--- src/rtl/serial_subtractor.sv ---
// serial_subtractor: bit-serial two's-complement subtractor, diff = a - b - bin.
// One bit per clock, LSB first, with a registered borrow chain. A request is
// captured in IDLE, WIDTH bits are processed in RUN, and DONE presents a
// one-cycle done pulse before returning to IDLE.
// Optional feature macro: SERIAL_SUB_OVF_EN adds the registered signed
// overflow output ovf.
//
// Handshake: a request transfers on a rising edge where start=1 and ready=1.
// ready is high only in IDLE; start at any other time is ignored and not queued.
// done pulses for one cycle when diff/bout (and ovf) are updated. Those outputs
// then hold until the next completion.
module serial_subtractor #(
  parameter int WIDTH = 8
) (
  input  logic             clk,
  input  logic             rst_n,
  input  logic             start,
  input  logic [WIDTH-1:0] a,
  input  logic [WIDTH-1:0] b,
  input  logic             bin,
  output logic             ready,
  output logic [WIDTH-1:0] diff,
  output logic             bout,
  output logic             done
`ifdef SERIAL_SUB_OVF_EN
  ,
  output logic             ovf
`endif
);

  localparam int CW = (WIDTH > 2) ? $clog2(WIDTH) : 1;
  localparam logic [CW-1:0] LAST_BIT = CW'(WIDTH - 1);

  typedef enum logic [1:0] {
    IDLE = 2'd0,
    RUN  = 2'd1,
    DONE = 2'd2
  } state_t;

  // FSM state. Kept as a named signal so checkers can bind to it directly.
  state_t state;

  logic [CW-1:0]    cnt;
  logic [WIDTH-1:0] a_sh;
  logic [WIDTH-1:0] b_sh;
  logic [WIDTH-1:0] r_sh;
  logic             br;

  logic             a_bit;
  logic             b_bit;
  logic             d_bit;
  logic             br_nxt;
  logic [WIDTH-1:0] r_nxt;

  // Full-subtractor cell acting on the current LSBs of the operand shifters.
  always_comb begin
    a_bit  = a_sh[0];
    b_bit  = b_sh[0];
    d_bit  = a_bit ^ b_bit ^ br;
    br_nxt = (~a_bit & b_bit) | (~(a_bit ^ b_bit) & br);
    r_nxt  = {d_bit, r_sh[WIDTH-1:1]};
  end

  // Control FSM, operand/result shifters and registered outputs.
  always_ff @(posedge clk or negedge rst_n) begin
    if (!rst_n) begin
      state <= IDLE;
      ready <= 1'b1;
      done  <= 1'b0;
      diff  <= '0;
      bout  <= 1'b0;
`ifdef SERIAL_SUB_OVF_EN
      ovf   <= 1'b0;
`endif
      cnt   <= '0;
      a_sh  <= '0;
      b_sh  <= '0;
      r_sh  <= '0;
      br    <= 1'b0;
    end else begin
      case (state)
        IDLE: begin
          if (start) begin
            a_sh  <= a;
            b_sh  <= b;
            br    <= bin;
            r_sh  <= '0;
            cnt   <= '0;
            ready <= 1'b0;
            state <= RUN;
          end
        end
        RUN: begin
          a_sh <= a_sh >> 1;
          b_sh <= b_sh >> 1;
          br   <= br_nxt;
          r_sh <= r_nxt;
          cnt  <= cnt + CW'(1);
          if (cnt == LAST_BIT) begin
            // Last bit: publish the result on the same edge that processes it.
            // br here is the borrow into the MSB, br_nxt the borrow out of it.
            diff  <= r_nxt;
            bout  <= br_nxt;
`ifdef SERIAL_SUB_OVF_EN
            ovf   <= br ^ br_nxt;
`endif
            done  <= 1'b1;
            cnt   <= '0;
            state <= DONE;
          end
        end
        DONE: begin
          done  <= 1'b0;
          ready <= 1'b1;
          state <= IDLE;
        end
        default: begin
          done  <= 1'b0;
          ready <= 1'b1;
          state <= IDLE;
        end
      endcase
    end
  end

endmodule

--- config.mk ---
export PLATFORM = ihp-sg13g2
export DESIGN_NAME = serial_subtractor
export DESIGN_NICKNAME = d
export VERILOG_FILES = /design/src/rtl/serial_subtractor.sv
export SDC_FILE = /design/constraint.sdc
export NUM_CORES = 1
export LEC_CHECK = 0
export BUFFER_PORTS_ARGS = -buffer_cell sg13g2_buf_4
export CAP_MARGIN = 10
export CORE_ASPECT_RATIO = 0.8
export CORE_UTILIZATION = 56
export DETAILED_ROUTE_END_ITERATION = 8
export GPL_ROUTABILITY_DRIVEN = 0
export MAX_ROUTING_LAYER = Metal4
export PLACE_DENSITY = 0.79
export SETUP_SLACK_MARGIN = 0.1
export SYNTH_ARGS = -nofsm -noshare
export SYNTH_HDL_FRONTEND = slang
export SYNTH_SLANG_ARGS = --single-unit
--- constraint.sdc ---
create_clock -name clk -period 1.01 [get_ports clk]
set_input_delay 0.0505 -clock clk [delete_from_list [all_inputs] [get_ports clk]]
set_output_delay 0.0505 -clock clk [all_outputs]
set_load 0.1 [all_outputs]
### After elaboration in Yosys (flattened, before gate mapping)

Index checks and enable logic that the tools add are counted.

| cells by class | value |
|---|---|
| divide/modulo/power cells | 0 |
| multipliers | 0 |
| shift operators | 0 |
| add/subtract/negate cells | 1 |
| multiplexer cells | 18 |
| reduce and logical (&&, ||, !) cells | 7 |
| order comparisons | 0 |
| bitwise gates (word level) | 9 |
| eq/ne operators | 4 |

Operator list:

| kind | count |
|---|---|
| $pmux 8 s2 | 3 |
| $mux 8 | 3 |
| $reduce_and 2->1 | 5 |
| $mux 3 | 2 |
| $pmux 1 s2 | 3 |
| $pmux 3 s2 | 1 |
| $mux 2 | 2 |
| $ne 2x2->1 const B | 2 |
| $not 1->1 | 4 |
| $pmux 2 s2 | 1 |
| $add 3x1->3 const B | 1 |
| $eq 3x3->1 const B | 1 |
| $mux 1 | 3 |
| $and 1x1->1 | 2 |
| $eq 2x1->1 const B | 1 |
| $logic_not 2->1 | 1 |
| $reduce_bool 2->1 | 1 |
| $xor 1x1->1 | 2 |
| $or 1x1->1 | 1 |

| storage, ports and cells | value |
|---|---|
| memories | 0 |
| output and inout port bits | 11 |
| RAM bits | 0 |
| input bits | 20 |
| bits in latches | 0 |
| bits in registers | 41 |
| ROM bits | 0 |

### Longest topological paths before layout

Gate-level depths: netlist of the first run.

| depth | value |
|---|---|
| word-level depth | 5 |
| depth in mapped cells | 6 |

### Least setup slack after synthesis of the first run

Ideal clock, no wire load.

| timing | value |
|---|---|
| path kind | reg-to-reg |
| from | register state[1] |
| to | register a_sh[4] |
| setup slack | 104 ps |
| arrival | 784 ps |
| setup time | 122 ps |
| required time | 888 ps |
| path buffers | 3 |
| stages on the path, launching flop included | 7 |
| path through | dfrbpq_1 > buf_16 > nand2b_2 > buf_8 > buf_16 > mux2_1 > mux2_1 |

| on the way | value |
|---|---|
| longest elaborated chain between the ends | 3 |
| elaborated cells on any way between the ends | 6 |
| classes of those cells | eq/ne: 2; mux: 1; reduce/logical: 3 |

RTL lines:

| what | RTL line | source |
|---|---|---|
| from (decl) | 41 | `state_t state;` |
| from (signal assigned) | 67 | `state <= IDLE;` |
| from (signal assigned) | 90 | `state <= RUN;` |
| from (signal assigned) | 109 | `state <= DONE;` |
| $eq 2x1->1 or $logic_not 2->1 (tied branches) | 81 | `case (state)` |
| $reduce_bool 2->1 (no source line) or $ne 2x2->1 (tied branches) | - |  |
| $reduce_and 2->1 (no source line) | - |  |
| to (signal assigned) | 94 | `a_sh <= a_sh >> 1;` |
| to (decl) | 44 | `logic [WIDTH-1:0] a_sh;` |

Parallel ways exist; a longest one is shown, timed or not.
A chain may end at the register's enable or synchronous reset.

### Worst setup path in the final report of the first run

| timing | value |
|---|---|
| from | register state[1] |
| to | register a_sh[2] |

The elaborated chain is that of the path after synthesis.

==> qor.csv, run 1 <==
stage;metric;value;unit
outcome;run_status;completed;
synth;synth_top_flop_cell;dfrbpq_1;
floorplanning;die_area;12700;um^2
synth;netlist_instances;145;
pwr;leakagePower;127;nW
placement;dpl.hpwl;4240;um
route;routed_wl;5800;um
synth;yosysTopAreaCell;dfrbpq_1;
synth;yosys.cell_count.top_type;dfrbpq_1;
setup_path;cpPeakStageDelay;200;ps
floorplanning;nWellTaps;0;
global_routing;antenna_found_initial;0;
timing;finalCriticalPeriod;898;ps
cells_and_area;drive_gt1_frac;0.315;
min_path;min_path_type;in -> async;
setup_path;crit_chain;nand2b_2 > buf_8 > mux2_2 > mux2_1;
setup_path;crit_fanout;7;
cells_and_area;fillers;233;
pwr;powerDensity;1530;nW/um^2
global_routing;gr-total-overflow;0;
timing;fin_skew;2.54;ps
route;viasPerCell;6.08;
route;routed-wl-metal3;2350;um
setup_path;cp_slowest_cell;dfrbpq_2;
floorplanning;die_height;104;um
placement;port_buffers;30;
setup_path;startpoint_type;flop;
route;metal2_length;3380;um
synth;netlist_top_cells_area;dfrbpq_1 (58%), mux2_1 (16%), mux2_2 (5.3%);
setup_path;worstPathArrival;1010;ps
setup_path;endpoint;a_sh[2];
cells_and_area;syn2layout_area_growth;19.7;%
cts;cts_sinks;40;
synth;yosys.area.top_type_share;0.582;
cts;htreeDepth;3;
route;dr.pass1.iters;4;
timing;worstMarginPinSlew;242;ps
cts;cts_tree;built;
setup_path;r2r-end;a_sh[2];
timing;fmax;1.11;GHz
setup_path;crit_type;reg -> reg;
route;drt_iter0_drc;72;
setup_path;setup.worst_path.start;state[1];
cts;clk_pin_slew_worst_paths;40;ps
timing;final-setup-viol-count;0;
setup_path;rr_worst_depth;4;
global_routing;grt_pass1_vias;1331;
pwr;ir_drop;5910;uV
cells_and_area;nNetsFinal;225;
synth;ys_seq_area_frac;0.582;
cts;clock_latency;230;ps
cts;holdBufCountCts;0;
route;drc;0;
timing;period_share;0.889;
global_routing;grt_start_max_net_pins;9;
synth;synth_seq_cells;40;
setup_path;worstSetupEndpointType;flop;
flow_run;maxCapViolCount;0;
floorplanning;initial_core_util;0.607;
route;wl_metal4;78;um
synth;synth_area_per_cell;23.2;um^2
synth;yosys-top-cells-count;dfrbpq_1 (40), mux2_1 (30), o21ai_1 (15);
floorplanning;ioPinCount;31;
timing;rsz0062_at_grt;yes;
synth;syn_nets;165;
setup_path;rr_startpoint;state[1];
floorplanning;die_w;122;um
global_routing;grt_pass1_wl;9110;um
cts;cts_buffers;9;
route;antenna_left;0;
cts;cts_root_buf;buf_4;
cells_and_area;n_antenna_cell;0;
synth;synth_area;3370;um^2
timing;hold_viol_final;0;
floorplanning;core-area;5550;um^2
synth;yosys_warnings;1;
synth;synth.distinct_cells;24;
timing;drv_fanout;0;
route;top_layer_used;Metal4;
route;vias;1235;
timing;tns;0;ps
setup_path;regToRegSetupSlack;110;ps
pwr;power.total;6.15;mW
floorplanning;rows;17;
timing;max_slew_margin;0.903;
global_routing;track_usage;0.0922;
timing;slew_violations;0;
setup_path;crit_required;1120;ps
route;routedWlPerCell;28.6;um
cts;clk_path_buf_depth;2;
[cells in the final DEF (no fill, tap or decap)]
master | synthesis | routed
a21oi_1 | 3 | 3
a22oi_1 | 2 | 2
and2_1 | 1 | 1
buf_1 | 0 | 18
buf_2 | 1 | 3
buf_4 | 3 | 41
buf_8 | 1 | 3
dfrbpq_1 | 40 | 37
dfrbpq_2 | 0 | 3
inv_1 | 8 | 8
inv_2 | 1 | 1
mux2_1 | 30 | 30
mux2_2 | 9 | 9
nand2_1 | 8 | 8
nand2b_2 | 2 | 2
nand3_1 | 8 | 8
nand4_1 | 1 | 1
nor2_1 | 3 | 3
nor2b_1 | 2 | 2
nor2b_2 | 1 | 1
o21ai_1 | 15 | 15
or2_1 | 1 | 1
or2_2 | 1 | 1
xnor2_1 | 1 | 1
xor2_1 | 1 | 1
[worst min path at each step]
stage                from  endpoint  cells past startpoint
global route        rst_n   r_sh[7]                      1
floorplan           rst_n   a_sh[0]                      0
CTS                 rst_n   r_sh[7]                      1
finish              rst_n   r_sh[7]                      1
global placement    rst_n   r_sh[7]                      1
detailed placement  rst_n   r_sh[7]                      1
[layout make-up]
cell class	count	area (um^2)	area share
Sequential cell	40	1970	0.488
Inverter	9	50.8	0.0126
Clock buffer	9	131	0.0324
Timing Repair Buffer	56	693	0.172
Multi-Input combinational cell	89	1190	0.295
[sequential cells by signal, indices dropped and copies added, names as in the netlist]
register / count
ready: 1
done: 1
b_sh: 8
cnt: 3
a_sh: 8
br: 1
r_sh: 7
state: 2
diff: 8
bout: 1
[report_power, final]
| part | switching, mW | internal [mW] |
|---|---|---|
| Sequential | 0.270 | 3.01 |
| Clock | 0.353 | 0.326 |
| Combinational | 1.22 | 0.965 |
[timing repair]
action,in CTS,in global routing
pin swaps,0,1
gates resized for setup,3,5
setup buffers,1,7
endpoints found under the setup margin,15,31
[logic make-up after synthesis]
family	count (synthesis)	share of synthesized area
flip-flops	40	0.582
multiplexers	39	0.215
AO/OA/AOI/OAI	20	0.0549
AND/OR/NAND/NOR	28	0.0749
buffers and inverters	16	0.0647
XOR/XNOR	2	0.00862
[metrics by stage]
step           hold WS, ps  utilization  worst slack [ps]  cells  area [um^2]
2_1_floorplan          148            -               104    145         3370
3_3_place_gp           251        0.681               101    185         3780
3_5_place_dp           254        0.683              65.2    186         3790
4_1_cts               21.3        0.709               107    196         3940
5_1_grt               1.93        0.726              72.8    203         4030
6_report              19.4        0.726               112    203         4030
[routing by layer]
layer | global-route usage | vias up
Metal2 | 0.172 | 562
Metal4 | 0 | 0
Metal1 | - | 653
Metal3 | 0.102 | 20
Metal5 | - | -
[critical path, delay by kind of cell (launching register included)]
family,cells,cell delay [ps]
multiplexers,2,280
flip-flops,1,200
buffers and inverters,1,130
AND/OR/NAND/NOR,1,180
Note: power is estimated with default switching activity, not from simulation.
==> run 2: changes to the inputs <==
Settings changed: CORE_UTILIZATION 56 to 50, PLACE_DENSITY 0.79 to 0.72.
==> qor.csv, run 2 (synthesized netlist as in run 1, its figures left out) <==
stage;metric;value;unit
outcome;run_status;completed;
cells_and_area;nNetsFinal;225;
global_routing;grt_pass1_wl;8760;um
floorplanning;core-area;6550;um^2
floorplanning;die_height;108;um
global_routing;track_usage;0.0803;
pwr;ir_drop;11800;uV
setup_path;crit_required;1090;ps
setup_path;startpoint_type;flop;
route;drt_iter0_drc;61;
setup_path;worstSetupEndpointType;flop;
timing;finalCriticalPeriod;873;ps
route;antenna_left;0;
cts;cts_tree;built;
timing;period_share;0.864;
floorplanning;die_w;127;um
route;drc;0;
timing;tns;0;ps
timing;hold_viol_final;0;
flow_run;maxCapViolCount;0;
placement;place_ws;34.6;ps
cells_and_area;final_common_cell;buf_4;
route;routedWlPerCell;26.2;um
min_path;min_path_type;in -> async;
route;routed_wl;5310;um
cts;clk_pin_slew_worst_paths;40;ps
timing;max_slew_margin;0.932;
cts;cts_root_buf;buf_4;
route;dr.pass1.iters;4;
cells_and_area;fin_util;0.618;
cells_and_area;most-common-layout-cells;buf_4 (44), dfrbpq_1 (37), mux2_1 (30);
route;vias;1212;
timing;fmax;1.15;GHz
setup_path;crit_type;reg -> reg;
route;viasPerCell;5.97;
timing;fin_skew;5.93;ps
placement;dpl.hpwl;3990;um
cts;holdBufCountCts;0;
floorplanning;nWellTaps;0;
timing;drv_fanout;0;
timing;worstMarginPinSlew;171;ps
timing;slew_violations;0;
setup_path;crit_fanout;7;
cts;cts_buffers;9;
cells_and_area;stdcell_count;203;
cts;htreeDepth;3;
floorplanning;rows;19;
global_routing;grt_start_max_net_pins;9;
timing;fin_ws;137;ps
timing;rsz0062_at_grt;yes;
global_routing;gr-total-overflow;0;
cells_and_area;reg.largest.list;a_sh (8), b_sh (8), diff (8);
cells_and_area;drive_gt1_frac;0.350;
floorplanning;ioPinCount;31;
cells_and_area;layout.cell_area.non_filler;4050;um^2
floorplanning;initial_core_util;0.514;
placement;place_inst;186;
setup_path;worstPathArrival;960;ps
placement;port_buffers;30;
cells_and_area;n_antenna_cell;0;
global_routing;antenna_found_initial;0;
global_routing;grt_pass1_vias;1355;
placement;placed_area;3800;um^2
cts;clock_latency;230;ps
cts;clk_path_buf_depth;2;
cells_and_area;syn2layout_area_growth;20.2;%
pwr;powerDensity;1520;nW/um^2
pwr;leakagePower;191;nW
floorplanning;die_area;13700;um^2
cts;cts_sinks;40;
timing;final-setup-viol-count;0;
run 2: through the flow:
stage / power (mW) / hold WS, ps
2_1_floorplan: 4.89 / 148
3_3_place_gp: 5.34 / 269
3_5_place_dp: 5.39 / 268
4_1_cts: 6.10 / 31.9
5_1_grt: 6.42 / 21.4
6_report: 6.14 / 38.1
run 2: path summary, 6_finish.rpt:
kind | startpoint | end | slack, ps | cells after the start
min | rst_n | a_sh[3] | 40 | 1
min in group clk | start | ready | 50 | 3
max in group asynchronous | rst_n | r_sh[6] | 610 | 3
max reg2reg | state[1] | cnt[2] | 140 | 5
max | state[1] | cnt[2] | 140 | 5
min reg2reg | r_sh[1] | r_sh[1] | 290 | 2
run 2: layout make-up:
type	instances	area [um^2]
fillers	305	2500
flip-flops and latches	40	1970
multi-input cells	89	1200
repair buffers	56	704
clock buffers	9	131
inverters	9	50.8
run 2: repair_timing:
item,CTS,global route
pin swaps,1,1
gates resized for setup,3,10
setup endpoints to repair,19,34
setup buffers,6,2
run 2: routing by layer:
metal / track usage / share of wire / up-vias / wire length (um)
Metal1: - / - / 656 / -
Metal2: 0.143 / 0.56 / 542 / 2990
Metal3: 0.0939 / 0.43 / 14 / 2290
Metal4: 0 / 0.0062 / 0 / 33
Metal5: - / 0 / - / 0
run 2: power breakdown:
group	internal (mW)	switching [mW]	total (mW)
sequential	3.01	0.237	3.25
combinational	0.995	1.23	2.23
clock	0.326	0.338	0.664
total	4.33	1.81	6.14
run 2: worst max-delay path: stages, from the launching register on:
cell and delay, ps:
dfrbpq_2 210, nand2b_2 90, buf_2 130, buf_2 130, nand3_1 100, o21ai_1 70
==> run 3: changes to the inputs <==
Settings changed: CELL_PAD_IN_SITES_DETAIL_PLACEMENT from default to 1, CELL_PAD_IN_SITES_GLOBAL_PLACEMENT from default to 2, CORE_UTILIZATION 50 to 40, PLACE_DENSITY 0.72 to 0.78.
==> qor.csv, run 3 (synthesized netlist as in run 1, its figures left out) <==
stage;metric;value;unit
pwr;swShare;0.293;
floorplanning;initial_core_util;0.415;
cts;cts_root_buf;buf_4;
timing;final-setup-viol-count;0;
setup_path;crit_family;buffers and inverters;
cts;clock_latency;220;ps
timing;holdWs;35.3;ps
cells_and_area;reg.largest.list;a_sh (8), b_sh (8), diff (8);
setup_path;startpoint_type;flop;
timing;fin_ws;89.0;ps
cts;cts_tree;built;
global_routing;grt_pass1_wl;9170;um
cts;clk_pin_slew_worst_paths;40;ps
floorplanning;ioPinCount;31;
global_routing;grt_start_max_net_pins;9;
cells_and_area;most-common-layout-cells;buf_4 (41), dfrbpq_1 (35), mux2_1 (30);
timing;slew_violations;0;
floorplanning;die_w;138;um
flow_run;maxCapViolCount;0;
route;drc;0;
pwr;leakagePower;265;nW
cells_and_area;nNetsFinal;227;
pwr;ir_drop;9590;uV
setup_path;crit_buf_inv;5;
route;drt_iter0_drc;55;
pwr;p_seq_frac;0.531;
setup_path;crit_fanout;2;
placement;port_buffers;30;
setup_path;crit_type;reg -> reg;
timing;period_share;0.912;
placement;place_ws;27.2;ps
setup_path;cpPeakStageDelay;190;ps
global_routing;track_usage;0.0718;
cts;cts_sinks;40;
global_routing;antenna_found_initial;0;
pwr;internal_power;4.34;mW
cells_and_area;syn2layout_area_growth;20.0;%
timing;finalCriticalPeriod;921;ps
route;wl_metal4;71;um
placement;dpl.hpwl;4360;um
timing;rsz0062_at_grt;yes;
setup_path;worstSetupEndpointType;flop;
pwr;switching_power;1.80;mW
floorplanning;nWellTaps;0;
pwr;power.total;6.13;mW
placement;placed_area;3800;um^2
setup_path;cp_slowest_cell;dfrbpq_2;
setup_path;crit_chain;nand3_1 > buf_1 > buf_1 > buf_1 > buf_1 > buf_1 > o21ai_1 > o21ai_1;
cts;cts_buffers;9;
route;viasPerCell;5.92;
floorplanning;rows;21;
timing;fin_skew;6.73;ps
route;metal2_length;3010;um
min_path;min_path_type;in -> async;
cts;htreeDepth;3;
timing;fmax;1.09;GHz
timing;max_slew_margin;0.911;
cells_and_area;layout.cell_area.non_filler;4040;um^2
setup_path;regToRegSetupSlack;90;ps
global_routing;grt_pass1_vias;1376;
cells_and_area;final_common_cell;buf_4;
setup_path;worstPathArrival;1030;ps
timing;tns;0;ps
cells_and_area;drive_gt1_frac;0.337;
cells_and_area;n_antenna_cell;0;
floorplanning;core-area;8120;um^2
floorplanning;die_area;16100;um^2
route;routed_wl;5580;um
route;dr.pass1.iters;4;
timing;hold_viol_final;0;
pwr;powerDensity;1520;nW/um^2
outcome;run_status;completed;
global_routing;gr-total-overflow;0;
timing;worstMarginPinSlew;224;ps
route;vias;1214;
cts;holdBufCountCts;0;
route;routed-wl-metal3;2510;um
pwr;p_clk_frac;0.108;
route;antenna_left;0;
floorplanning;die_height;117;um
setup_path;crit_required;1120;ps
timing;drv_fanout;0;
cts;clk_path_buf_depth;2;
setup_path;path_common_cell;buf_1;
route;routedWlPerCell;27.2;um
pwr;p_comb_frac;0.361;
[run 3: cell count changes in the layout (fill, tap and decap cells not counted)]
cell      before  now
dfrbpq_1      37   35
buf_1         13   18
or2_1          0    1
or2_2          2    1
dfrbpq_2       3    5
buf_4         44   41
[run 3: repair_timing]
action                     CTS  global route
setup endpoints to repair   21            30
setup buffers                7             2
gates resized for setup      5             9
pin swaps                    2             1
[run 3: area by class of cell]
cell class,instances,area (um^2)
Fill cell,516,4080
Sequential cell,40,1970
Multi-Input combinational cell,89,1190
Timing Repair Buffer,58,697
Clock buffer,9,131
Inverter,9,50.8
[run 3: power by group through the flow]
stage	Sequential (mW)	Clock (mW)	Combinational, mW
after CTS	3.27	0.679	2.18
final	3.26	0.662	2.22
after detailed placement	3.30	0	2.11
after global routing	3.31	0.755	2.39
after global placement	3.28	0	2.06
after floorplan	3.78	0	1.12
[run 3: final timing paths]
check                          end   start  depth (start not counted)
max                        diff[7]  cnt[0]                          8
min                             br   rst_n                          1
min in group clk             ready   start                          3
max in group asynchronous  a_sh[3]   rst_n                          3
max reg2reg                diff[7]  cnt[0]                          8
min reg2reg                  ready   ready                          2
[run 3: metal layers]
metal   vias up  share of wire  track usage
Metal3       14           0.45       0.0820
Metal5        -              0            -
Metal2      545           0.54        0.130
Metal1      655              -            -
Metal4        0          0.013            0
[run 3: metrics by stage]
| step | cells | util |
|---|---|---|
| 4_1_cts | 203 | 0.492 |
| 3_3_place_gp | 187 | 0.469 |
| 6_report | 205 | 0.498 |
| 5_1_grt | 205 | 0.498 |
| 3_5_place_dp | 187 | 0.469 |
| 2_1_floorplan | 145 | - |
